This run uses the ASAP7 PDK with modified .lib files. The gates' delay, capacitance and power values were changed, so the results differ from those of the original ASAP7. The other PDK files (.lef, .gds, wire RC) are unchanged.

$ cat config.mk
export PLATFORM = asap7
export DESIGN_NAME = wb_trap_ctrl
export DESIGN_NICKNAME = d
export VERILOG_FILES = /design/src/rtl/wb_trap_ctrl_pkg.sv /design/src/rtl/wb_trap_ctrl_prio_enc.sv /design/src/rtl/wb_trap_ctrl.sv
export SDC_FILE = /design/constraint.sdc
export NUM_CORES = 1
export LEC_CHECK = 0
export ABC_AREA = 0
export BC_NLDM_LIB_FILES = /design/modified/asap7sc7p5t_AO_RVT_FF_nldm_211120.lib /design/modified/asap7sc7p5t_INVBUF_RVT_FF_nldm_220122.lib /design/modified/asap7sc7p5t_OA_RVT_FF_nldm_211120.lib /design/modified/asap7sc7p5t_SIMPLE_RVT_FF_nldm_211120.lib /design/modified/asap7sc7p5t_SEQ_RVT_FF_nldm_220123.lib
export BUFFER_PORTS_ARGS = -buffer_cell BUFx2_ASAP7_75t_R
export CORE_AREA = 1.5 1.5 20.3 20.5
export CORNER = BC
export DETAILED_ROUTE_END_ITERATION = 10
export DIE_AREA = 0 0 21.8 22
export HOLD_SLACK_MARGIN = 6.0
export SYNTH_ARGS = -nofsm -noshare
export SYNTH_HDL_FRONTEND = slang
export SYNTH_SLANG_ARGS = --single-unit
$ cat constraint.sdc
# times in ps, capacitances in fF
create_clock -name clk_i -period 1080 [get_ports clk_i]
set_clock_uncertainty 10 [all_clocks]
set_input_delay 0 -clock clk_i [delete_from_list [all_inputs] [get_ports clk_i]]
set_output_delay 0 -clock clk_i [all_outputs]
set_load 3 [all_outputs]
$ cat src/rtl/wb_trap_ctrl_pkg.sv
// Shared constants and types for the write-back trap controller: exception flag
// layout, cause codes, mtval source selection and the handshake FSM states.
package wb_trap_ctrl_pkg;

  localparam int unsigned XLEN_DEF = 64;
  localparam int unsigned EXCP_W   = 10;
  localparam int unsigned CODE_W   = 5;

  // wb_excp_i bit positions
  localparam int unsigned EX_PC_MISALIGN = 0;
  localparam int unsigned EX_IF_BUS_ERR  = 1;
  localparam int unsigned EX_ILEGL       = 2;
  localparam int unsigned EX_ECALL       = 3;
  localparam int unsigned EX_EBREAK      = 4;
  localparam int unsigned EX_LD_MISALIGN = 5;
  localparam int unsigned EX_LD_BUS_ERR  = 6;
  localparam int unsigned EX_ST_MISALIGN = 7;
  localparam int unsigned EX_ST_BUS_ERR  = 8;
  localparam int unsigned EX_RSVD        = 9;

  // Exception cause codes
  localparam logic [CODE_W-1:0] CAUSE_PC_MISALIGN = 5'd0;
  localparam logic [CODE_W-1:0] CAUSE_IF_BUS_ERR  = 5'd1;
  localparam logic [CODE_W-1:0] CAUSE_ILEGL       = 5'd2;
  localparam logic [CODE_W-1:0] CAUSE_EBREAK      = 5'd3;
  localparam logic [CODE_W-1:0] CAUSE_LD_MISALIGN = 5'd4;
  localparam logic [CODE_W-1:0] CAUSE_LD_BUS_ERR  = 5'd5;
  localparam logic [CODE_W-1:0] CAUSE_ST_MISALIGN = 5'd6;
  localparam logic [CODE_W-1:0] CAUSE_ST_BUS_ERR  = 5'd7;
  localparam logic [CODE_W-1:0] CAUSE_ECALL       = 5'd11;

  // Interrupt cause codes; local line i uses CAUSE_LCL_BASE + i
  localparam logic [CODE_W-1:0] CAUSE_MSI      = 5'd3;
  localparam logic [CODE_W-1:0] CAUSE_MTI      = 5'd7;
  localparam logic [CODE_W-1:0] CAUSE_MEI      = 5'd11;
  localparam int unsigned       CAUSE_LCL_BASE = 16;

  // Registered irq vector layout: {lcl, mei, mti, msi}
  localparam int unsigned IRQ_MSI     = 0;
  localparam int unsigned IRQ_MTI     = 1;
  localparam int unsigned IRQ_MEI     = 2;
  localparam int unsigned IRQ_LCL_LSB = 3;

  typedef enum logic [0:0] {StIdle, StFlush} trap_state_e;

  typedef enum logic [1:0] {TvalZero, TvalInstr, TvalAddr, TvalPc} tval_src_e;

  function automatic tval_src_e excp_tval_src(input logic [CODE_W-1:0] code);
    tval_src_e src;
    case (code)
      CAUSE_ILEGL:                        src = TvalInstr;
      CAUSE_IF_BUS_ERR, CAUSE_EBREAK:     src = TvalPc;
      CAUSE_PC_MISALIGN, CAUSE_LD_MISALIGN, CAUSE_LD_BUS_ERR,
      CAUSE_ST_MISALIGN, CAUSE_ST_BUS_ERR: src = TvalAddr;
      default:                            src = TvalZero;
    endcase
    return src;
  endfunction

endpackage

$ cat src/rtl/wb_trap_ctrl_prio_enc.sv
// Fixed-priority encoder selecting exactly one trap cause from the enabled interrupt
// vector and the WB exception flags; interrupts always win over exceptions.
module trap_prio_enc
  import wb_trap_ctrl_pkg::*;
#(
  parameter int unsigned NUM_LCL_IRQ = 4
) (
  input  logic [IRQ_LCL_LSB+NUM_LCL_IRQ-1:0] irq_i,
  input  logic [EXCP_W-1:0]                  excp_i,
  output logic                               valid_o,
  output logic                               is_irq_o,
  output logic [CODE_W-1:0]                  code_o
);

  always_comb begin
    valid_o  = 1'b1;
    is_irq_o = 1'b1;
    code_o   = '0;
    if (irq_i[IRQ_MEI]) begin
      code_o = CAUSE_MEI;
    end else if (irq_i[IRQ_MSI]) begin
      code_o = CAUSE_MSI;
    end else if (irq_i[IRQ_MTI]) begin
      code_o = CAUSE_MTI;
    end else if (|irq_i[IRQ_LCL_LSB +: NUM_LCL_IRQ]) begin
      // Walk downwards so the lowest pending index is the last one written
      for (int i = int'(NUM_LCL_IRQ) - 1; i >= 0; i--) begin
        if (irq_i[IRQ_LCL_LSB+i]) begin
          code_o = CODE_W'(CAUSE_LCL_BASE) + CODE_W'(i);
        end
      end
    end else begin
      is_irq_o = 1'b0;
      if (excp_i[EX_IF_BUS_ERR]) begin
        code_o = CAUSE_IF_BUS_ERR;
      end else if (excp_i[EX_ILEGL]) begin
        code_o = CAUSE_ILEGL;
      end else if (excp_i[EX_PC_MISALIGN]) begin
        code_o = CAUSE_PC_MISALIGN;
      end else if (excp_i[EX_ECALL]) begin
        code_o = CAUSE_ECALL;
      end else if (excp_i[EX_EBREAK]) begin
        code_o = CAUSE_EBREAK;
      end else if (excp_i[EX_ST_MISALIGN]) begin
        code_o = CAUSE_ST_MISALIGN;
      end else if (excp_i[EX_LD_MISALIGN]) begin
        code_o = CAUSE_LD_MISALIGN;
      end else if (excp_i[EX_ST_BUS_ERR]) begin
        code_o = CAUSE_ST_BUS_ERR;
      end else if (excp_i[EX_LD_BUS_ERR]) begin
        code_o = CAUSE_LD_BUS_ERR;
      end else begin
        valid_o = 1'b0;
      end
    end
  end

endmodule

$ cat src/rtl/wb_trap_ctrl.sv
// Write-back trap controller: picks one trap or mret for the WB instruction, writes the
// trap CSRs and holds a registered redirect request until the pipeline controller accepts it.
module wb_trap_ctrl
  import wb_trap_ctrl_pkg::*;
#(
  parameter int unsigned XLEN        = XLEN_DEF,
  parameter int unsigned NUM_LCL_IRQ = 4,
  parameter bit          VECTORED_EN = 1'b1
) (
  input  logic                   clk_i,
  input  logic                   rst_n_i,
  input  logic                   wb_valid_i,
  input  logic [XLEN-1:0]        wb_pc_i,
  input  logic [31:0]            wb_instr_i,
  input  logic [XLEN-1:0]        wb_alu_res_i,
  input  logic [EXCP_W-1:0]      wb_excp_i,
  input  logic                   wb_mret_i,
  input  logic                   irq_msi_i,
  input  logic                   irq_mti_i,
  input  logic                   irq_mei_i,
  input  logic [NUM_LCL_IRQ-1:0] irq_lcl_i,
  input  logic                   mstatus_mie_i,
  input  logic [XLEN-1:0]        mie_i,
  input  logic [XLEN-1:0]        mtvec_i,
  input  logic [XLEN-1:0]        mepc_i,
  output logic                   wb_kill_o,
  output logic                   mcause_wen_o,
  output logic                   mtval_wen_o,
  output logic                   mepc_wen_o,
  output logic [XLEN-1:0]        mcause_wdata_o,
  output logic [XLEN-1:0]        mtval_wdata_o,
  output logic [XLEN-1:0]        mepc_wdata_o,
  output logic                   trap_enter_o,
  output logic                   mret_commit_o,
  output logic                   flush_req_o,
  output logic [XLEN-1:0]        flush_pc_o,
  input  logic                   flush_ack_i,
  output logic                   wb_stall_o
);

  localparam int unsigned IrqW = IRQ_LCL_LSB + NUM_LCL_IRQ;

  trap_state_e     state_q;
  logic [IrqW-1:0] irq_q;
  logic [IrqW-1:0] mie_sel;
  logic [IrqW-1:0] irq_en;
  logic            flush_req_q;
  logic [XLEN-1:0] flush_pc_q;

  logic              enc_valid;
  logic              enc_is_irq;
  logic [CODE_W-1:0] enc_code;

  logic            take;
  logic            trap;
  logic [XLEN-1:0] base;
  logic [XLEN-1:0] target;

  // Only the enable bits matching implemented causes matter; rsvd flag is ignored
  logic unused_bits;
  assign unused_bits = ^{mie_i, wb_excp_i[EX_RSVD]};

  always_comb begin
    mie_sel          = '0;
    mie_sel[IRQ_MSI] = mie_i[CAUSE_MSI];
    mie_sel[IRQ_MTI] = mie_i[CAUSE_MTI];
    mie_sel[IRQ_MEI] = mie_i[CAUSE_MEI];
    for (int i = 0; i < int'(NUM_LCL_IRQ); i++) begin
      mie_sel[IRQ_LCL_LSB+i] = mie_i[int'(CAUSE_LCL_BASE)+i];
    end
  end

  assign irq_en = irq_q & mie_sel & {IrqW{mstatus_mie_i}};

  trap_prio_enc #(
    .NUM_LCL_IRQ(NUM_LCL_IRQ)
  ) u_prio_enc (
    .irq_i   (irq_en),
    .excp_i  (wb_excp_i),
    .valid_o (enc_valid),
    .is_irq_o(enc_is_irq),
    .code_o  (enc_code)
  );

  assign take = wb_valid_i && (state_q == StIdle) && (enc_valid || wb_mret_i);
  assign trap = take && enc_valid;

  assign wb_kill_o     = take;
  assign mcause_wen_o  = trap;
  assign mtval_wen_o   = trap;
  assign mepc_wen_o    = trap;
  assign trap_enter_o  = trap;
  assign mret_commit_o = take && !enc_valid;
  assign mepc_wdata_o  = wb_pc_i;

  always_comb begin
    mcause_wdata_o               = '0;
    mcause_wdata_o[XLEN-1]       = enc_is_irq;
    mcause_wdata_o[CODE_W-1:0]   = enc_code;
  end

  always_comb begin
    mtval_wdata_o = '0;
    if (!enc_is_irq) begin
      case (excp_tval_src(enc_code))
        TvalInstr: mtval_wdata_o = {{(XLEN-32){1'b0}}, wb_instr_i};
        TvalAddr:  mtval_wdata_o = wb_alu_res_i;
        TvalPc:    mtval_wdata_o = wb_pc_i;
        default:   mtval_wdata_o = '0;
      endcase
    end
  end

  assign base = {mtvec_i[XLEN-1:2], 2'b00};

  always_comb begin
    target = base;
    if (!enc_valid) begin
      target = mepc_i;
    end else if (enc_is_irq && VECTORED_EN && (mtvec_i[1:0] == 2'b01)) begin
      target = base + {{(XLEN-CODE_W-2){1'b0}}, enc_code, 2'b00};
    end
  end

  always_ff @(posedge clk_i) begin
    if (!rst_n_i) begin
      state_q     <= StIdle;
      irq_q       <= '0;
      flush_req_q <= 1'b0;
      flush_pc_q  <= '0;
    end else begin
      irq_q <= {irq_lcl_i, irq_mei_i, irq_mti_i, irq_msi_i};
      case (state_q)
        StIdle: begin
          if (take) begin
            flush_req_q <= 1'b1;
            flush_pc_q  <= target;
            state_q     <= StFlush;
          end
        end
        StFlush: begin
          if (flush_ack_i) begin
            flush_req_q <= 1'b0;
            state_q     <= StIdle;
          end
        end
        default: begin
          flush_req_q <= 1'b0;
          state_q     <= StIdle;
        end
      endcase
    end
  end

  assign flush_req_o = flush_req_q;
  assign flush_pc_o  = flush_pc_q;
  assign wb_stall_o  = (state_q == StFlush);

endmodule

$ cat asap7_excerpts/config.mk
# Excerpt of asap7/config.mk
# A value set with ?= is a default, which the design's own settings replace.
export DONT_USE_CELLS          = *x1p*_ASAP7* *xp*_ASAP7*
export DONT_USE_CELLS          += SDF* ICG*
export MIN_ROUTING_LAYER       ?= M2
export MIN_CLK_ROUTING_LAYER   ?= M4
export MAX_ROUTING_LAYER       ?= M7
$ cat asap7_excerpts/tech.lef
# Excerpt of asap7/lef/asap7_tech_1x_201209.lef
LAYER M1
  TYPE ROUTING ;
  DIRECTION VERTICAL ;
  PITCH 0.036 ;
  WIDTH 0.018 ;
END M1
LAYER M2
  TYPE ROUTING ;
  DIRECTION HORIZONTAL ;
  WIDTH 0.018 ;
  PITCH 0.045 0.036 ;
END M2
LAYER M3
  TYPE ROUTING ;
  DIRECTION VERTICAL ;
  PITCH 0.036 ;
  WIDTH 0.018 ;
END M3
LAYER M4
  TYPE ROUTING ;
  DIRECTION HORIZONTAL ;
  PITCH 0.048 ;
  WIDTH 0.024 ;
END M4
LAYER M5
  TYPE ROUTING ;
  DIRECTION VERTICAL ;
  PITCH 0.048 ;
  WIDTH 0.024 ;
END M5
LAYER M6
  TYPE ROUTING ;
  DIRECTION HORIZONTAL ;
  PITCH 0.064 ;
  WIDTH 0.032 ;
END M6
LAYER M7
  TYPE ROUTING ;
  DIRECTION VERTICAL ;
  PITCH 0.064 ;
  WIDTH 0.032 ;
  TYPE ROUTING ;
  DIRECTION VERTICAL ;
END M7
# Excerpt of asap7/lef/asap7sc7p5t_28_R_1x_220121a.lef
SITE asap7sc7p5t
  CLASS CORE ;
  SIZE 0.054 BY 0.270 ;
END asap7sc7p5t
$ cat asap7_excerpts/setRC.tcl
# Excerpt of asap7/setRC.tcl
# Resistance in kohm and capacitance in fF, per um of wire. Final timing uses extracted values instead.
set_layer_rc -layer M2 -resistance 4.62311E-02 -capacitance 1.84542E-01
set_layer_rc -layer M3 -resistance 3.63251E-02 -capacitance 1.53955E-01
set_layer_rc -layer M4 -resistance 2.03083E-02 -capacitance 1.89434E-01
set_layer_rc -layer M5 -resistance 1.93005E-02 -capacitance 1.71593E-01
set_layer_rc -layer M6 -resistance 1.18619E-02 -capacitance 1.76146E-01
set_layer_rc -layer M7 -resistance 1.25311E-02 -capacitance 1.47030E-01
set_wire_rc -signal -resistance 3.23151E-02 -capacitance 1.73323E-01
set_wire_rc -clock -resistance 5.13971E-02 -capacitance 1.44549E-01
$ cat asap7_excerpts/modified/cells.lib
/* modified .lib (not the original values) */
/* Excerpt of the modified library that the flow read. Cells: for some kinds of gate, the type with
   the most total area after synthesis of run 1. Some cells of the worst setup path after layout of
   run 1 are included. Some of that path's arcs have their delay table, with only the index points
   near the path's slews and loads. The other tables are samples, cut to their first index points.
   All files have the units and conditions of the first. Other cells, attributes and tables are
   omitted. */
/* /design/modified/asap7sc7p5t_AO_RVT_FF_nldm_211120.lib (modified) */
library (asap7sc7p5t_AO_RVT_FF_nldm_211120) {
  delay_model : table_lookup;
  capacitive_load_unit (1,ff);
  leakage_power_unit : "1pW";
  time_unit : "1ps";
  voltage_unit : "1V";
  nom_voltage : 0.77;
  lu_table_template (delay_template_7x7_x1) {
    variable_1 : input_net_transition;
    variable_2 : total_output_net_capacitance;
  }
  cell (AO21x1_ASAP7_75t_R) {
    area : 0.08748;
    pin (Y) {
      direction : output;
      function : "(A1 * A2) + (B)";
      max_capacitance : 46.08;
      timing () {
        related_pin : "A1";
        timing_sense : positive_unate;
        timing_type : combinational;
        cell_fall (delay_template_7x7_x1) {
          index_1 ("10, 20, 40");
          index_2 ("2.88, 5.76");
          values ( \
            "26.933, 35.5248", \
            "30.5307, 39.1292", \
            "35.9455, 44.6824" \
          );
        }
      }
    }
    pin (A1) {
      direction : input;
      capacitance : 0.75021;
    }
    pin (A2) {
      direction : input;
      capacitance : 0.767349;
    }
    pin (B) {
      direction : input;
      capacitance : 0.7677;
    }
  }
  cell (AO22x1_ASAP7_75t_R) {
    area : 0.13122;
    leakage_power () {
      value : 69.0025;
    }
    pin (Y) {
      direction : output;
      function : "(A1 * A2) + (B1 * B2)";
      max_capacitance : 46.08;
    }
    pin (A1) {
      direction : input;
      capacitance : 0.502296;
    }
    pin (A2) {
      direction : input;
      capacitance : 0.545823;
    }
    pin (B1) {
      direction : input;
      capacitance : 0.531778;
    }
    pin (B2) {
      direction : input;
      capacitance : 0.564016;
    }
  }
}
/* /design/modified/asap7sc7p5t_INVBUF_RVT_FF_nldm_220122.lib (modified) */
library (asap7sc7p5t_INVBUF_RVT_FF_nldm_211120) {
  lu_table_template (delay_template_7x7_x1) {
    variable_1 : input_net_transition;
    variable_2 : total_output_net_capacitance;
  }
  power_lut_template (power_template_7x7_x1) {
    variable_1 : input_transition_time;
    variable_2 : total_output_net_capacitance;
  }
  cell (BUFx2_ASAP7_75t_R) {
    area : 0.0729;
    leakage_power () {
      value : 62.6246;
    }
    pin (Y) {
      direction : output;
      function : "A";
      max_capacitance : 92.16;
      timing () {
        related_pin : "A";
        timing_sense : positive_unate;
        timing_type : combinational;
        cell_rise (delay_template_7x7_x1) {
          index_1 ("10, 20");
          index_2 ("2.88, 5.76");
          values ( \
            "13.0119, 16.2127", \
            "15.1322, 18.3249" \
          );
        }
      }
      internal_power () {
        related_pin : "A";
        rise_power (power_template_7x7_x1) {
          index_1 ("5, 10");
          index_2 ("1.44, 2.88");
          values ( \
            "0.114907, 0.12015", \
            "0.111467, 0.116033" \
          );
        }
      }
    }
    pin (A) {
      direction : input;
      capacitance : 0.703991;
    }
  }
  cell (INVx1_ASAP7_75t_R) {
    area : 0.04374;
    leakage_power () {
      value : 19.5697;
    }
    pin (Y) {
      direction : output;
      function : "!A";
      max_capacitance : 46.08;
      timing () {
        related_pin : "A";
        timing_sense : negative_unate;
        timing_type : combinational;
        cell_rise (delay_template_7x7_x1) {
          index_1 ("10, 20");
          index_2 ("11.52, 23.04, 46.08");
          values ( \
            "33.506, 62.1121, 119.431", \
            "36.7761, 65.3155, 122.604" \
          );
        }
      }
    }
    pin (A) {
      direction : input;
      capacitance : 0.916179;
    }
  }
  cell (INVx2_ASAP7_75t_R) {
    area : 0.05832;
    pin (Y) {
      direction : output;
      function : "!A";
      max_capacitance : 92.16;
      timing () {
        related_pin : "A";
        timing_sense : negative_unate;
        timing_type : combinational;
        cell_rise (delay_template_7x7_x1) {
          index_1 ("10, 20");
          index_2 ("1.44, 2.88, 5.76");
          values ( \
            "5.96358, 8.10281, 11.7139", \
            "7.846, 10.6998, 15.047" \
          );
        }
      }
    }
    pin (A) {
      direction : input;
      capacitance : 1.7694;
    }
  }
}
/* /design/modified/asap7sc7p5t_OA_RVT_FF_nldm_211120.lib (modified) */
library (asap7sc7p5t_OA_RVT_FF_nldm_211120) {
  lu_table_template (delay_template_7x7_x1) {
    variable_1 : input_net_transition;
    variable_2 : total_output_net_capacitance;
  }
  cell (OA21x2_ASAP7_75t_R) {
    area : 0.10206;
    leakage_power () {
      value : 114.841;
    }
    pin (Y) {
      direction : output;
      function : "(A1 * B) + (A2 * B)";
      max_capacitance : 92.16;
      timing () {
        related_pin : "A1";
        timing_sense : positive_unate;
        timing_type : combinational;
        cell_rise (delay_template_7x7_x1) {
          index_1 ("5, 10");
          index_2 ("1.44, 2.88");
          values ( \
            "15.9379, 18.5166", \
            "17.4271, 20.0065" \
          );
        }
      }
    }
    pin (A1) {
      direction : input;
      capacitance : 0.791497;
    }
    pin (A2) {
      direction : input;
      capacitance : 0.830067;
    }
    pin (B) {
      direction : input;
      capacitance : 0.814491;
    }
  }
}
/* /design/modified/asap7sc7p5t_SIMPLE_RVT_FF_nldm_211120.lib (modified) */
library (asap7sc7p5t_SIMPLE_RVT_FF_nldm_250407) {
  lu_table_template (delay_template_7x7) {
    variable_1 : input_net_transition;
    variable_2 : total_output_net_capacitance;
  }
  power_lut_template (power_template_7x7) {
    variable_1 : input_transition_time;
    variable_2 : total_output_net_capacitance;
  }
  cell (AND3x1_ASAP7_75t_R) {
    area : 0.08748;
    cell_leakage_power : 50.2962;
    leakage_power () {
      value : 50.2962;
    }
    pin (Y) {
      direction : output;
      function : "(A * B * C)";
      max_capacitance : 46.08;
      internal_power () {
        related_pin : "C";
        rise_power (power_template_7x7) {
          index_1 ("5, 10, 20");
          index_2 ("0.72, 1.44, 2.88");
          values ( \
            "0.191926, 0.197138, 0.203428", \
            "0.186267, 0.191423, 0.197732", \
            "0.181016, 0.184389, 0.190009" \
          );
        }
      }
    }
    pin (A) {
      direction : input;
      capacitance : 0.823186;
    }
    pin (B) {
      direction : input;
      capacitance : 0.771683;
    }
    pin (C) {
      direction : input;
      capacitance : 0.813225;
    }
  }
  cell (AND4x1_ASAP7_75t_R) {
    area : 0.10206;
    pin (Y) {
      direction : output;
      function : "(A * B * C * D)";
      max_capacitance : 46.08;
      timing () {
        related_pin : "D";
        timing_sense : positive_unate;
        timing_type : combinational;
        cell_rise (delay_template_7x7) {
          index_1 ("80, 160, 320");
          index_2 ("11.52, 23.04, 46.08");
          values ( \
            "74.4112, 112.799, 188.898", \
            "79.2724, 117.717, 194.011", \
            "86.8861, 125.639, 202.015" \
          );
        }
      }
    }
    pin (A) {
      direction : input;
      capacitance : 0.828563;
    }
    pin (B) {
      direction : input;
      capacitance : 0.773462;
    }
    pin (C) {
      direction : input;
      capacitance : 0.77126;
    }
    pin (D) {
      direction : input;
      capacitance : 0.793871;
    }
  }
  cell (MAJx2_ASAP7_75t_R) {
    area : 0.13122;
    cell_leakage_power : 157.536;
    leakage_power () {
      value : 157.536;
    }
    pin (Y) {
      direction : output;
      function : "(A * B) + (A * C) + (B * C)";
      max_capacitance : 92.16;
      timing () {
        related_pin : "A";
        timing_sense : positive_unate;
        timing_type : combinational;
        cell_rise (delay_template_7x7) {
          index_1 ("5, 10, 20");
          index_2 ("1.44, 2.88");
          values ( \
            "19.4251, 22.4305", \
            "21.1134, 24.1141", \
            "24.453, 27.4448" \
          );
        }
      }
    }
    pin (A) {
      direction : input;
      capacitance : 0.686493;
    }
    pin (B) {
      direction : input;
      capacitance : 1.30073;
    }
    pin (C) {
      direction : input;
      capacitance : 1.12014;
    }
  }
  cell (NAND2x1_ASAP7_75t_R) {
    area : 0.08748;
    cell_leakage_power : 44.5439;
    leakage_power () {
      value : 44.5439;
    }
    pin (Y) {
      direction : output;
      function : "(!A) + (!B)";
      max_capacitance : 46.08;
      timing () {
        related_pin : "A";
        timing_sense : negative_unate;
        timing_type : combinational;
        cell_rise (delay_template_7x7) {
          index_1 ("5, 10");
          index_2 ("0.72, 1.44");
          values ( \
            "6.82435, 8.58634", \
            "8.2667, 10.0392" \
          );
        }
      }
    }
    pin (A) {
      direction : input;
      capacitance : 1.33794;
    }
    pin (B) {
      direction : input;
      capacitance : 1.33988;
    }
  }
  cell (NOR2x1_ASAP7_75t_R) {
    area : 0.08748;
    cell_leakage_power : 34.4047;
    leakage_power () {
      value : 34.4047;
    }
    pin (Y) {
      direction : output;
      function : "(!A * !B)";
      max_capacitance : 46.08;
      timing () {
        related_pin : "A";
        timing_sense : negative_unate;
        timing_type : combinational;
        cell_rise (delay_template_7x7) {
          index_1 ("5, 10");
          index_2 ("0.72, 1.44, 2.88");
          values ( \
            "8.44325, 10.794, 15.3917", \
            "9.95984, 12.3856, 17.0063" \
          );
        }
      }
    }
    pin (A) {
      direction : input;
      capacitance : 1.56879;
    }
    pin (B) {
      direction : input;
      capacitance : 1.59003;
    }
  }
  cell (OR2x2_ASAP7_75t_R) {
    area : 0.08748;
    cell_leakage_power : 76.8953;
    leakage_power () {
      value : 76.8953;
    }
    pin (Y) {
      direction : output;
      function : "(A) + (B)";
      max_capacitance : 92.16;
    }
    pin (A) {
      direction : input;
      capacitance : 0.574119;
    }
    pin (B) {
      direction : input;
      capacitance : 0.572042;
    }
  }
  cell (OR3x1_ASAP7_75t_R) {
    area : 0.08748;
    pin (Y) {
      direction : output;
      function : "(A) + (B) + (C)";
      max_capacitance : 46.08;
      timing () {
        related_pin : "A";
        timing_sense : positive_unate;
        timing_type : combinational;
        cell_fall (delay_template_7x7) {
          index_1 ("40, 80");
          index_2 ("1.44, 2.88");
          values ( \
            "26.8387, 30.8586", \
            "32.9807, 37.0293" \
          );
        }
      }
    }
    pin (A) {
      direction : input;
      capacitance : 0.653695;
    }
    pin (B) {
      direction : input;
      capacitance : 0.613187;
    }
    pin (C) {
      direction : input;
      capacitance : 0.646268;
    }
  }
  cell (TIELOx1_ASAP7_75t_R) {
    area : 0.04374;
    cell_leakage_power : 1.07552;
    leakage_power () {
      value : 1.07552;
    }
    pin (L) {
      direction : output;
      function : "0";
    }
  }
  cell (XOR2x2_ASAP7_75t_R) {
    area : 0.16038;
    cell_leakage_power : 88.3232;
    leakage_power () {
      value : 88.3232;
    }
    pin (Y) {
      direction : output;
      function : "(A * !B) + (!A * B)";
      max_capacitance : 92.16;
      timing () {
        related_pin : "A";
        timing_sense : non_unate;
        timing_type : combinational;
        cell_rise (delay_template_7x7) {
          index_1 ("5, 10");
          index_2 ("1.44, 2.88, 5.76");
          values ( \
            "27.2262, 30.2733, 35.4604", \
            "28.9557, 32.0076, 37.1937" \
          );
        }
      }
    }
    pin (A) {
      direction : input;
      capacitance : 1.09541;
    }
    pin (B) {
      direction : input;
      capacitance : 1.18991;
    }
  }
}
/* /design/modified/asap7sc7p5t_SEQ_RVT_FF_nldm_220123.lib (modified) */
library (asap7sc7p5t_SEQ_RVT_FF_nldm_220123) {
  lu_table_template (delay_template_7x7) {
    variable_1 : input_net_transition;
    variable_2 : total_output_net_capacitance;
  }
  power_lut_template (passive_power_template_7x1) {
    variable_1 : input_transition_time;
  }
  cell (DFFHQNx1_ASAP7_75t_R) {
    area : 0.2916;
    leakage_power () {
      value : 113.024;
    }
    pin (QN) {
      direction : output;
      function : "IQN";
      max_capacitance : 46.08;
      timing () {
        related_pin : "CLK";
        timing_sense : non_unate;
        timing_type : rising_edge;
        cell_fall (delay_template_7x7) {
          index_1 ("5, 10, 20");
          index_2 ("1.44, 2.88, 5.76");
          values ( \
            "28.6312, 33.2524, 40.3404", \
            "29.8537, 34.476, 41.5632", \
            "32.0265, 36.6439, 43.7334" \
          );
        }
      }
    }
    pin (CLK) {
      direction : input;
      capacitance : 0.715154;
      internal_power () {
        when : "(!D * !QN)";
        fall_power (passive_power_template_7x1) {
          index_1 ("5, 10, 20");
          values ( \
            "0.642345, 0.63716, 0.632546" \
          );
        }
      }
    }
    pin (D) {
      direction : input;
      capacitance : 0.851249;
    }
    ff (IQN,IQNN) {
      clocked_on : "CLK";
      next_state : "!D";
    }
  }
}
# results with the modified .lib
# Yosys cells after proc, flatten, opt, wreduce, memory -nomap -nowiden
# Memory sizes are Yosys's and may differ from the RTL's.
# Cells that the tools add are included.
# op_classes
addsub,1
n_reduce_logical,11
bitwise_logic,3
eq_ne,6
muxes,46
# op_table
op,n
$mux W64,3
$pmux W64 S3,1
$mux W5,16
$add A64 B7 Y64,1
$mux W1,21
$and A7 B7 Y7,2
$logic_and A1 B1 Y1,5
$eq A2 B1 Y1 const B,2
$eq A2 B2 Y1 const B,2
$mux W2,2
$ne A2 B2 Y1 const B,2
$pmux W1 S2,2
$reduce_and A2 Y1,2
$reduce_or A4 Y1,1
$mux W3,1
$logic_not A2 Y1,1
$logic_not A1 Y1,1
$logic_or A1 B1 Y1,1
$not A1 Y1,1
# word_totals
register_bits,73
elab_cells,72
input_bits,375
romBits,16
mem_count,1
output_inout_bits,264
# memory_table
memory,depth,word_bits,read_ports,rd_ports_with_merged_regs,write_ports,line_no,source
(name not given),8,2,1,0,0,wb_trap_ctrl_pkg.sv:50,case (code)

# Longest topological paths before layout
# Gate-level depths: netlist of run 1.
# logic_depth
depth_word,19
depth_mapped,17
depth_no_buf,14

# Hierarchy
# Synthesis of run 1 repeated with hierarchy kept, for this count alone.
# unflattened
cells_unflattened,1033
hier_area_um2,112.543
# by_module_without_submodules
mod,area_each_um2,seq_area_each_um2,n_inst,cells_each
wb_trap_ctrl,109.642,21.287,1,1000
trap_prio_enc,2.901,0.000,1,33

# Worst setup path after synthesis of run 1
# No wires, ideal clock.
# synth_timing
path_kind,reg2reg
start,reg irq_q[4]
end,"reg flush_pc_q[58], in the netlist flush_pc_o[58]"
setup_time_ps,11.8
path_stages_with_launch,17
path_buffers,2
t_required_ps,1058.2
synth_period_minus_slack_ps,420.7
path_slack_ps,659.3
arrival_time_ps,398.8
cell_sequence,DFFHQNx1 > INVx2 > AO22x1 > AO221x1 > AOI21x1 > INVx1 > BUFx2 > AND2x2 > FAx1 > INVx1 > MAJx2 > MAJx2 > AO21x1 > BUFx2 > AND5x1 > XOR2x2 > AO22x1
# synth_via
elab_chain_cells,11
word_cells_on_any_way,24
cone_classes,1 x add/sub; 16 x mux; 2 x bitwise; 5 x reduce/logical
# synth_lines
item,line_no,source
from (decl),wb_trap_ctrl.sv:44,logic [IrqW-1:0] irq_q;
from (signal assigned),wb_trap_ctrl.sv:132,"irq_q <= {irq_lcl_i, irq_mei_i, irq_mti_i, irq_msi_i};"
$and A7 B7 Y7 (*) (2 in a row),wb_trap_ctrl.sv:73,assign irq_en = irq_q & mie_sel & {IrqW{mstatus_mie_i}};
$mux W5 (2 in a row),wb_trap_ctrl_prio_enc.sv:28,if (irq_i[IRQ_LCL_LSB+i]) begin
$mux W5 (*),wb_trap_ctrl_prio_enc.sv:25,end else if (|irq_i[IRQ_LCL_LSB +: NUM_LCL_IRQ]) begin
$mux W5 (*),wb_trap_ctrl_prio_enc.sv:23,end else if (irq_i[IRQ_MTI]) begin
$mux W5 (*),wb_trap_ctrl_prio_enc.sv:21,end else if (irq_i[IRQ_MSI]) begin
$mux W5 (*),wb_trap_ctrl_prio_enc.sv:19,if (irq_i[IRQ_MEI]) begin
via mcause_wdata_o[0],wb_trap_ctrl.sv:30,"output logic [XLEN-1:0] mcause_wdata_o,"
$add A64 B7 Y64 (*),wb_trap_ctrl.sv:121,"target = base + {{(XLEN-CODE_W-2){1'b0}}, enc_code, 2'b00};"
$mux W64 (*),wb_trap_ctrl.sv:120,end else if (enc_is_irq && VECTORED_EN && (mtvec_i[1:0] == 2'b01)) begin
$mux W64 (*),wb_trap_ctrl.sv:118,if (!enc_valid) begin
to (signal assigned),wb_trap_ctrl.sv:137,flush_pc_q <= target;
to (decl),wb_trap_ctrl.sv:48,logic [XLEN-1:0] flush_pc_q;
# Mark *: on every way through the listed nets, which the timed path passes. The rest lies on a longest branch.
# A chain may end at the register's enable or synchronous reset.

# Worst setup path in the final report of run 1
# layout_timing
start,reg irq_q[4]
end,out mtval_wdata_o[24]
# layout_via
elab_chain_cells,14
word_cells_on_any_way,22
cone_classes,3 x eq/ne; 14 x mux; 2 x bitwise; 2 x reduce/logical; 1 x memory
# layout_lines
item,line_no,source
$and A7 B7 Y7 (*) (2 in a row),wb_trap_ctrl.sv:73,
$mux W5 (2 in a row),wb_trap_ctrl_prio_enc.sv:28,
$mux W5,wb_trap_ctrl_prio_enc.sv:25,
$mux W5,wb_trap_ctrl_prio_enc.sv:23,
$mux W5,wb_trap_ctrl_prio_enc.sv:21,
$mux W5,wb_trap_ctrl_prio_enc.sv:19,
$mem_v2 Z8 W2 or $logic_not A2 Y1 (tied branches),--,
$mux W2,wb_trap_ctrl_pkg.sv:50,
$mux W2,wb_trap_ctrl.sv:104,if (!enc_is_irq) begin
$eq A2 B2 Y1 or $eq A2 B1 Y1 (tied branches),wb_trap_ctrl.sv:105,case (excp_tval_src(enc_code))
$pmux W64 S3,wb_trap_ctrl.sv:105,
$mux W64 (*),wb_trap_ctrl.sv:104,
to (decl),wb_trap_ctrl.sv:31,"output logic [XLEN-1:0] mtval_wdata_o,"
# Mark *: on every way between the ends. The rest lies on a longest branch, timed or not. The select of a mux whose other input is x is not followed.

# Use of the excerpt's cells after synthesis of run 1
# synth_cells_by_type
cell_type,n,area_um2
DFFHQNx1,73,21.287
BUFx2,192,13.997
AND3x1,109,9.535
AO22x1,53,6.955
AO21x1,70,6.124
XOR2x2,38,6.094
AND4x1,44,4.491
INVx1,89,3.893
NAND2x1,17,1.487
OA21x2,9,0.919
NOR2x1,5,0.437
OR2x2,5,0.437
MAJx2,3,0.394
OR3x1,1,0.087
INVx2,1,0.058
TIELOx1,1,0.044
other types (27),240,30.035
all cells,950,106.274

# Worst setup path after layout of run 1, arc by arc
# Loads are pin plus wire capacitance. Wire resistance can move a delay away from a plain table lookup.
# layout_path_start
path_kind,reg2out
launch_clock_arrival_ps,40.7
# layout_arcs
cell_type,pins,edge_in_out,input_wire_delay_ps,in_slew_ps,load_fF,cell_delay_ps
DFFHQNx1,CLK->QN,rise->fall,0.0,18.6,2.59,35.3
INVx2,A->Y,fall->rise,0.2,18.9,2.89,10.4
AOI22x1,B2->Y,rise->fall,0.2,12.7,3.38,18.7
AO21x1,A1->Y,fall->fall,0.3,28.4,4.10,36.1
AO32x1,A1->Y,fall->fall,0.5,30.6,7.36,51.4
OR3x1,A->Y,fall->fall,0.4,52.5,2.57,31.9
INVx1,A->Y,fall->rise,0.1,17.3,26.47,64.8
AND4x1,D->Y,rise->rise,1.0,165.9,30.75,139.0
AO222x2,C1->Y,rise->rise,9.1,251.4,1.74,55.8
AND2x2,B->Y,rise->rise,0.3,19.9,0.72,21.9
BUFx2,A->Y,rise->rise,0.0,11.6,3.53,13.8
# layout_capture
arrival_time_ps,532.5
t_required_ps,1070.0
path_slack_ps,537.5

# results with the modified .lib
==> flow_summary_export.csv, run 1 <==
group,metric,value,unit
detailed_routing,route.vias.total,12430,
die,die_y,22,um
finish,antenna_cells,0,
die,coreArea,349.1,um2
power_and_ir_drop,power_switching,165.8,uW
yosys,yosysSeqAreaShare,20.03,%
cts,cts_buffers,9,
critical_path,path_class,"reg2out",
place,pre_cts_ws,562.4,ps
sta,max_freq,1.843,GHz
critical_path,crit_fanout,33,
place,placed_cell_area,136.9,um2
grt,grt_usage,11.45,%
critical_path,cp_cell_sequence,"INVx2 > AOI22x1 > AO21x1 > AO32x1 > OR3x1 > INVx1 > AND4x1 > AO222x2 > AND2x2 > BUFx2",
worst_hold_path,hp-class,"in2reg",
power_and_ir_drop,sequentialPowerShare,30.0,%
sta,worst_slack,537.5,ps
sta,fin_crit_sh,50.23,%
yosys,ys_dominant_reg_cell,"DFFHQNx1",
cts,cts-root-buf,"BUFx4",
power_and_ir_drop,total_power,331.1,uW
detailed_routing,postRouteAntennaNets,0,
detailed_routing,vias_per_cell,6.908,
place,hpwl,3.809,mm
grt,m3_usage,21.35,%
yosys,ys_types,43,
yosys,ys_top_cells_by_count,"192 x BUFx2, 109 x AND3x1, 89 x AND2x2, 89 x INVx1, 73 x DFFHQNx1",
worst_hold_path,hp-start,"mepc_i[61]",
sta,rsz0062_at_grt,"no",
detailed_routing,drt_first_iter_violations,184,
sta,finalSetupTns,0,ps
yosys,syn-cell-area,106.3,um2
finish,finalInstanceArea,160.6,um2
detailed_routing,drtPass1Iterations,4,
grt,grt_max_degree,75,
sta,slew_headroom,17.37,%
power_and_ir_drop,combPwrFrac,50.7,%
power_and_ir_drop,clock_power_share,19.4,%
sta,period_minus_slack,542.5,ps
grt,overflow,0,
power_and_ir_drop,power_density,2062,nW/um2
critical_path,r2r_start,"irq_q[4]$_SDFF_PN0_",
critical_path,worstPathArrival,532,ps
finish,final_nets,2032,
yosys,avgSynthCellArea,0.1119,um2
grt,groute.layer.m2.usage,21.56,%
die,io_pins,639,
job,cap_violations,0,
sta,finalSetupViolations,0,
finish,areaGrowthSynthToFinish,51.12,%
cts,htreeDepth,3,
critical_path,worstSetupStartpointType,"register",
place,port_buffers,522,
grt,grt_pass1_wl,6.874,mm
power_and_ir_drop,power_leakage,0.07536,uW
die,start_util,30.44,%
die,die_x,21.80,um
yosys,ys_async_sr_fraction,0,%
yosys,syn_inst,950,
sta,worst_pin_slew,264.4,ps
yosys,ys_ff_latch,73,
grt,grt-busiest-layer,"M2",
power_and_ir_drop,peakVddDrop,0.6289,mV
grt,grt_use_m4,6.307,%
critical_path,ff2ff_setup_slack,549,ps
yosys,yosysTopAreaCellShare,20.03,%
sta,final_max_slew_viol_count,0,
power_and_ir_drop,intPower,165.2,uW
critical_path,cp.required,1070,ps
die,num_rows,69,
sta,holdWs,9.433,ps
cts,clockBufferDepth,2,
cts,cts_setup_buffers,0,
power_and_ir_drop,p_sw_share,50.08,%
finish,drive_gt1_share,64.18,%
yosys,synthTopCellsByArea,"DFFHQNx1 20%, BUFx2 13%, AND3x1 9.0%",
critical_path,critPathTopFamily,"simple AND/OR/NAND/NOR gates",
critical_path,critPathMaxStageDelay,139,ps
critical_path,startpoint,"irq_q[4]$_SDFF_PN0_",
yosys,synth.most_common_cell,"BUFx2",
critical_path,cp-end-kind,"output port",
cts,insertion_delay,41,ps
cts,cts_sinks,73,
detailed_routing,drc_errors,0,
detailed_routing,wl_per_cell,2.696,um
grt,grt_pass1_vias,11710,
die,die_area,479.6,um2
place,place.gp.congestion,0.6474,
yosys,yosysTopAreaCell,"DFFHQNx1",
detailed_routing,drt-total-wl,4.851,mm
cts,clk_pin_slew,19,ps
yosys,yosysWarnings,1,
cts,cts_tree,"built",
finish,nFillCells,1779,
run_status,outcome,"finished clean",
critical_path,cp_num_buf_inv,3,
sta,hold_viol_final,0,
critical_path,slowest_stage,"AND4x1",
[metal layers]
| layer | wire, um | vias to the layer above |
|---|---|---|
| M5 | 540 | 0 |
| M4 | 721 | 326 |
| M1 | - | 4647 |
| M2 | 1537 | 6319 |
| M3 | 2052 | 1135 |
| M6 | 0 | 0 |
| M7 | 0 | - |
[metrics by stage]
stage | util (%) | cells
floorplan | - | 1007
global placement | 39.23 | 1478
detailed placement | 39.23 | 1478
CTS | 45.90 | 1794
global route | 46.01 | 1799
finish | 46.01 | 1799
[worst register-to-register path, delay by kind of cell (launching register included)]
family,cells,stage delay (ps)
flops,1,36
buf+inv,6,200
compound gates,5,110
simple gates,3,172
[power by group through the flow]
| stage | Clock (uW) | Combinational (uW) | Sequential, uW |
|---|---|---|---|
| floorplan | 0 | 102 | 102 |
| global placement | 0 | 150 | 102 |
| detailed placement | 0 | 150 | 102 |
| CTS | 64.8 | 167 | 99.2 |
| global route | 67.9 | 175 | 99.4 |
| finish | 64.1 | 168 | 99.2 |
[cells by family (layout without fill, tap and decap cells)]
family	count (synthesis)	after routing	synth area share (%)
compound gates	234	234	27.12
xor+xnor	62	62	9.480
fa+ha+maj	4	4	0.5625
buf+inv	285	939	17.38
flops	73	73	20.03
other cells	1	58	0.04116
simple gates	291	291	25.38
[placed cells by master (no fill, tap or decap), drive strengths merged, types with 4 or more instances in the layout]
cell type / count
AND2: 89
AND3: 110
AND4: 45
AND5: 14
AO21: 70
AO22: 61
AO221: 6
AO222: 32
AO32: 33
AOI21: 4
BUF: 842
DFFHQN: 73
INV: 97
NAND2: 17
NOR2: 5
OA21: 9
OA211: 7
OR2: 5
TIELO: 58
XNOR2: 15
XOR2: 47
[final cells by class]
type,instances,area (um2),share of cell area (%)
tap,138,4.024,2.506
clock buffer,10,1.035,0.6446
inverter,91,4.112,2.560
timing repair buffer,832,60.73,37.81
multi-input combinational,591,66.48,41.40
clock inverter,6,0.3937,0.2451
sequential,73,21.29,13.25
tie,58,2.537,1.580
[sequential cells by signal, summed over array words and instances, names as in the netlist]
name	cells
flush_pc_o	64
irq_q	7
flush_req_o	1
wb_stall_o	1
[final timing paths]
check                                end  depth (start not counted)
max                    mtval_wdata_o[24]                         10
min          flush_pc_o[61]$_SDFFE_PN0P_                          6
max reg2reg  flush_pc_o[13]$_SDFFE_PN0P_                         14
min reg2reg     flush_req_o$_SDFFE_PN0P_                          2
[timing repair]
action | CTS | global route
hold endpoints to repair | 73 | 5
resized for setup | 0 | 0
hold buffers | 300 | 5
(Power assumes the default switching activity.)
==> inputs of run 2 (changes only) <==
CORE_AREA = 1.5 1.5 20.2 20.4   (was 1.5 1.5 20.3 20.5)
DIE_AREA = 0 0 21.7 21.9   (was 0 0 21.8 22)
PLACE_DENSITY = 0.66   (was default)
clock period = 470 ps   (was 1080 ps; I/O delays follow)
# results with the modified .lib
==> run 2 against run 1 <==
Compared with the run above: routed wire length up 1.1%; setup slack got worse by 500 ps; largest power group unchanged; register-to-register slack got worse by 510 ps; largest cell class unchanged; utilization up 0.39 points; count of clock-buffer cells in the layout is the same; global-route usage rose by 0.39 points; total power up 130%; critical path depth grew 7; sequential cell count did not move; critical path type is now reg2reg; sequential share of layout area is 0.074 points lower.
==> flow_summary_export.csv, run 2 (same netlist as run 1, synthesis figures left out) <==
group,metric,value,unit
grt,overflow,0,
sta,fin_crit_sh,91.53,%
die,die_area,475.2,um2
sta,finalSetupViolations,0,
die,die_x,21.70,um
power_and_ir_drop,power_density,4725,nW/um2
finish,layout_common_cells,"828 x BUFx2, 108 x AND3x1, 89 x AND2x2, 88 x INVx1, 73 x DFFHQNx1",
power_and_ir_drop,power_leakage,0.07598,uW
grt,grt_pass1_vias,11980,
place,hpwl,3.810,mm
detailed_routing,route.vias.total,12590,
detailed_routing,postRouteAntennaNets,0,
worst_hold_path,hp-start,"mtvec_i[46]",
power_and_ir_drop,sequentialPowerShare,29.8,%
critical_path,slowest_stage,"AND5x1",
detailed_routing,drtPass1Iterations,4,
critical_path,cp-end-kind,"register",
critical_path,path_class,"reg2reg",
sta,slew_headroom,46.63,%
finish,drive_gt1_share,64.37,%
critical_path,reg2reg_depth,17,
cts,cts_buffers,9,
cts,clk_pin_slew,18,ps
critical_path,cp_cell_sequence,"INVx2 > AO22x1 > AO221x1 > AOI21x1 > INVx1 > AND2x2 > FAx1 > INVx1 > MAJx2 > MAJx2 > AO21x1 > BUFx6f > AND5x1 > XOR2x2 > BUFx2 > AO22x1 > BUFx2",
die,num_rows,69,
critical_path,cp.required,495,ps
critical_path,critPathMaxStageDelay,39,ps
critical_path,worstPathArrival,455,ps
finish,final_common_cell,"BUFx2",
detailed_routing,drt_first_iter_violations,242,
sta,period_minus_slack,430.2,ps
cts,cts_resized,0,
grt,grt_pass1_wl,7.073,mm
power_and_ir_drop,power_switching,384.1,uW
critical_path,crit_fanout,30,
power_and_ir_drop,p_sw_share,50.33,%
detailed_routing,drc_errors,0,
finish,final_nets,2042,
power_and_ir_drop,intPower,379.0,uW
finish,antenna_cells,0,
finish,fin_util,46.40,%
critical_path,r2r_end,"flush_pc_o[58]$_SDFFE_PN0P_",
critical_path,critPathCapture,"flush_pc_o[58]$_SDFFE_PN0P_",
power_and_ir_drop,combPwrFrac,50.8,%
cts,cts-root-buf,"BUFx4",
cts,insertion_delay,41,ps
die,coreArea,348.1,um2
critical_path,r2r_start,"irq_q[4]$_SDFF_PN0_",
power_and_ir_drop,total_power,763.1,uW
cts,clockBufferDepth,2,
detailed_routing,vias_per_cell,6.965,
sta,max_freq,2.325,GHz
place,place.gp.congestion,0.6308,
place,placed_cell_area,137.8,um2
cts,htreeDepth,3,
cts,cts_sinks,73,
power_and_ir_drop,clock_power_share,19.4,%
detailed_routing,drt-total-wl,4.904,mm
detailed_routing,wl_per_cell,2.712,um
die,die_y,21.90,um
run_status,outcome,"finished clean",
job,cap_violations,0,
sta,worst_pin_slew,170.8,ps
grt,grt_max_degree,75,
grt,grt_usage,11.84,%
power_and_ir_drop,peakVddDrop,1.469,mV
critical_path,ff2ff_setup_slack,40,ps
finish,largest_register_ffs,64,
die,io_pins,639,
finish,finalInstanceArea,161.5,um2
place,port_buffers,522,
finish,areaGrowthSynthToFinish,51.97,%
sta,rsz0062_at_grt,"no",
sta,final_max_slew_viol_count,0,
worst_hold_path,hp-class,"in2reg",
critical_path,startpoint,"irq_q[4]$_SDFF_PN0_",
cts,cts_tree,"built",
die,start_util,30.53,%
sta,finalSetupTns,0,ps
critical_path,worstSetupStartpointType,"register",
sta,hold_viol_final,0,
## run 2: cell count changes in the layout (fill, tap and decap cells not counted), sizes merged
cell  change
BUF      +10
INV       -1
## run 2: through the flow
| stage | setup slack, ps | hold slack (ps) | std cells |
|---|---|---|---|
| 6_report | 39.81 | 7.042 | 1808 |
| 5_1_grt | 22.97 | 6.839 | 1808 |
| 4_1_cts | 47.66 | 3.881 | 1803 |
| 3_5_place_dp | 67.22 | 7.005 | 1487 |
| 3_3_place_gp | 64.24 | 6.994 | 1487 |
| 2_1_floorplan | 49.34 | -2.728 | 1007 |
## run 2: timing repair
| item | CTS | global route |
|---|---|---|
| hold buffers | 301 | 5 |
| endpoints found under the hold margin | 73 | 5 |
| setup buffers | 0 | 0 |
## run 2: per-layer routing
metal  part of all wire, %  wire length [um]  up-vias  GRT usage, %
M7                       0                 0        -             0
M6                       0                 0        0             0
M5                      10               514        2         7.294
M4                      14               697      341         6.278
M3                      44              2155     1212         22.70
M2                      31              1536     6370         22.12
M1                       -                 -     4667             -
## run 2: power by group through the flow
| stage | logic, uW | clock network, uW | registers (uW) |
|---|---|---|---|
| 6_report | 387 | 148 | 228 |
| 5_1_grt | 405 | 156 | 228 |
| 4_1_cts | 384 | 149 | 228 |
| 3_5_place_dp | 344 | 0 | 235 |
| 3_3_place_gp | 343 | 0 | 235 |
| 2_1_floorplan | 235 | 0 | 234 |
## run 2: final cells by class
type                    count  area [um2]
tie cells                  58       2.537
multi-input cells         591       66.48
clock buffers              10       1.035
inverters                  91       4.112
clock inverters             5      0.3791
well taps                 138       4.024
repair buffers            842       61.64
fillers                  1708       186.6
flip-flops and latches     73       21.29
## run 2: worst max-delay path: cells and delay by family, from the launching register on
kind	cells	cell delay (ps)
XOR/XNOR	1	29
adder cells (fa/ha/maj)	3	76
flip-flops	1	36
AND/OR/NAND/NOR	2	63
buffers and inverters	6	69
AO/OA/AOI/OAI	5	124
## run 2: how the worst min path moves through the flow
stage / cells past startpoint / slack (ps) / end
finish: 6 / 7 / flush_pc_o[46]$_SDFFE_PN0P_
floorplan: 1 / -3 / irq_q[0]$_SDFF_PN0_
global route: 6 / 7 / flush_pc_o[46]$_SDFFE_PN0P_
detailed placement: 2 / 7 / irq_q[3]$_SDFF_PN0_
CTS: 5 / 4 / flush_pc_o[19]$_SDFFE_PN0P_
global placement: 2 / 7 / irq_q[6]$_SDFF_PN0_
==> inputs of run 3 (changes only) <==
CORE_AREA = 1.5 1.5 20.5 20.7   (was 1.5 1.5 20.2 20.4)
DIE_AREA = 0 0 22 22.2   (was 0 0 21.7 21.9)
PLACE_DENSITY = 0.64   (was 0.66)
SYNTH_HIERARCHICAL = 1   (was default)
SYNTH_MINIMUM_KEEP_SIZE = 0   (was default)
# results with the modified .lib
==> run 3 against run 2 <==
Compared with the run above: critical path depth decreased by 2; non-clock buffer count increased by 11; sequential cell count unchanged; setup slack got worse by 19 ps; maximum frequency decreased by 4.2%; count of clock-buffer cells in the layout increased by 1; total power increased by 4.9%; global-route usage increased by 0.56 points; final area increased by 4.2%; area after synthesis increased by 5.9%; largest power group unchanged.
==> flow_summary_export.csv, run 3 <==
group,metric,value,unit
run_status,outcome,"finished clean",
finish,areaGrowthSynthToFinish,49.53,%
critical_path,reg2reg_depth,15,
die,die_area,488.4,um2
finish,final_nets,2130,
detailed_routing,drt-total-wl,5.323,mm
finish,fin_util,46.98,%
yosys,synth.most_common_cell,"BUFx2",
grt,m3_usage,24.31,%
grt,grt_pass1_vias,12630,
finish,drive_gt1_share,66.17,%
detailed_routing,vias_per_cell,6.984,
detailed_routing,drc_errors,0,
finish,antenna_cells,0,
critical_path,startpoint,"irq_q[3]$_SDFF_PN0_",
critical_path,cp_cell_sequence,"INVx1 > AND3x1 > OR4x1 > OR3x1 > OR5x1 > AOI211x1 > AO211x2 > OA211x2 > AO21x1 > BUFx3 > AND5x1 > XOR2x1 > BUFx2 > AO21x2 > BUFx2",
yosys,syn-cell-area,112.5,um2
critical_path,cp-end-kind,"register",
yosys,ys_top_cells_by_count,"192 x BUFx2, 127 x AND2x2, 107 x INVx1",
cts,clk_pin_slew,19,ps
critical_path,worstPathArrival,474,ps
sta,fin_crit_sh,95.53,%
critical_path,crit_fanout,11,
detailed_routing,drtPass1Iterations,4,
yosys,ys_ff_latch,73,
die,die_x,22,um
place,port_buffers,522,
sta,worst_pin_slew,204.0,ps
finish,layout_common_cells,"834 x BUFx2, 127 x AND2x2, 106 x INVx1, 100 x AND3x1, 73 x DFFHQNx1",
die,io_pins,639,
sta,rsz0062_at_grt,"no",
critical_path,cp.required,495,ps
die,start_util,31.42,%
grt,grt_usage,12.40,%
cts,cts_setup_buffers,0,
sta,period_minus_slack,449.0,ps
worst_hold_path,min_path_cells,6,
yosys,yosysWarnings,33,
cts,clockBufferDepth,2,
sta,final_max_slew_viol_count,0,
finish,largest_register_ffs,64,
cts,cts_buffers,9,
sta,finalSetupTns,0,ps
detailed_routing,drt_first_iter_violations,250,
sta,finalSetupViolations,0,
grt,grt-busiest-layer,"M3",
finish,nFillCells,1889,
critical_path,path_class,"reg2reg",
critical_path,critPathTopFamily,"compound AO/OA/AOI/OAI gates",
yosys,ys_types,42,
finish,final_common_cell,"BUFx2",
critical_path,worstSetupStartpointType,"register",
sta,max_freq,2.227,GHz
yosys,synthTopCellsByArea,"DFFHQNx1 19%, BUFx2 12%, AND2x2 9.9%",
cts,insertion_delay,40,ps
grt,grt_pass1_wl,7.436,mm
die,coreArea,358.2,um2
yosys,yosysTopAreaCell,"DFFHQNx1",
die,num_rows,70,
power_and_ir_drop,power_density,4757,nW/um2
cts,cts-root-buf,"BUFx4",
die,die_y,22.20,um
grt,grt_max_degree,66,
detailed_routing,wl_per_cell,2.803,um
job,cap_violations,0,
critical_path,critPathMaxStageDelay,55,ps
sta,slew_headroom,36.27,%
place,place.gp.congestion,0.6212,
critical_path,r2r_start,"irq_q[3]$_SDFF_PN0_",
cts,cts_tree,"built",
cts,cts_resized,0,
critical_path,cp_num_buf_inv,4,
yosys,ys_dominant_reg_cell,"DFFHQNx1",
grt,overflow,0,
grt,grt_use_m4,6.213,%
place,hpwl,4.187,mm
yosys,yosysSeqAreaShare,18.91,%
cts,hold_buffers,312,
sta,holdWs,8.419,ps
sta,hold_viol_final,0,
yosys,avgSynthCellArea,0.1089,um2
detailed_routing,postRouteAntennaNets,0,
yosys,ys_async_sr_fraction,0,%
critical_path,crit_top_cell,"BUFx2",
critical_path,slowest_stage,"AO21x1",
cts,htreeDepth,3,
worst_hold_path,hp-start,"mepc_i[6]",
power_and_ir_drop,power_leakage,0.08153,uW
cts,cts_sinks,73,
grt,groute.layer.m2.usage,22.66,%
power_and_ir_drop,peakVddDrop,1.501,mV
yosys,yosysTopAreaCellShare,18.91,%
yosys,syn_inst,1033,
detailed_routing,route.vias.total,13260,
critical_path,worst-path-stages,15,
worst_hold_path,hp-class,"in2reg",
-- run 3: changes by cell type after synthesis, sizes merged, moves of 6 or more --
cell	change
AND3	-9
INV	+16
XNOR2	-8
AND5	+23
BUF	+6
AND2	+38
AOI21	+7
AO22	-36
AND4	+17
AO21	-10
OA21	+46
-- run 3: per-layer routing --
| metal | part of all wire (%) | routed length (um) | vias to the layer above |
|---|---|---|---|
| M4 | 15 | 772 | 343 |
| M1 | - | - | 4982 |
| M3 | 44 | 2353 | 1167 |
| M5 | 11 | 583 | 6 |
| M2 | 30 | 1594 | 6760 |
| M7 | 0.32 | 17 | - |
| M6 | 0 | 0 | 4 |
-- run 3: cell type report --
type | count | area (um2) | area share, %
Tap cell | 140 | 4.082 | 2.426
Multi-Input combinational cell | 652 | 71.60 | 42.55
Sequential cell | 73 | 21.29 | 12.65
Timing Repair Buffer | 853 | 62.58 | 37.19
Tie cell | 58 | 2.537 | 1.508
Clock buffer | 11 | 1.123 | 0.6671
Clock inverter | 5 | 0.3791 | 0.2253
Inverter | 107 | 4.695 | 2.790
-- run 3: logic make-up after synthesis --
logic type               count (synthesis)  synth area share (%)
flip-flops                              73                 18.91
AND/OR/NAND/NOR                        364                 31.17
other                                    1               0.03887
adder cells (fa/ha/maj)                  3                0.4146
AO/OA/AOI/OAI                          236                 24.99
XOR/XNOR                                49                 7.048
buffers and inverters                  307                 17.42
-- run 3: metrics by stage --
step	setup slack, ps	total power, uW	instances	instance area, um2
detailed placement	32.58	612.3	1571	144.0
global placement	35.41	611.6	1571	144.0
global route	6.812	827.3	1899	168.3
floorplan	35.56	495.8	1090	115.0
finish	21.00	800.4	1899	168.3
CTS	23.69	798.6	1899	168.3
-- run 3: worst paths after layout --
check | endpoint | slack (ps)
setup reg to reg | flush_pc_o[53]$_SDFFE_PN0P_ | 21
hold / removal | flush_pc_o[6]$_SDFFE_PN0P_ | 8
setup / recovery | flush_pc_o[53]$_SDFFE_PN0P_ | 21
hold reg to reg | flush_req_o$_SDFFE_PN0P_ | 38
-- run 3: worst register-to-register path: stages (launching register included) --
cell and delay (ps):
DFFHQNx1 31, INVx1 6, AND3x1 22, OR4x1 33
OR3x1 26, OR5x1 32, AOI211x1 29, AO211x2 39
OA211x2 26, AO21x1 56, BUFx3 30, AND5x1 43
XOR2x1 21, BUFx2 12, AO21x2 17, BUFx2 11
-- run 3: power breakdown --
part	switching, uW	internal, uW
registers	6.22	221
logic	284	137
clock network	120	31.8
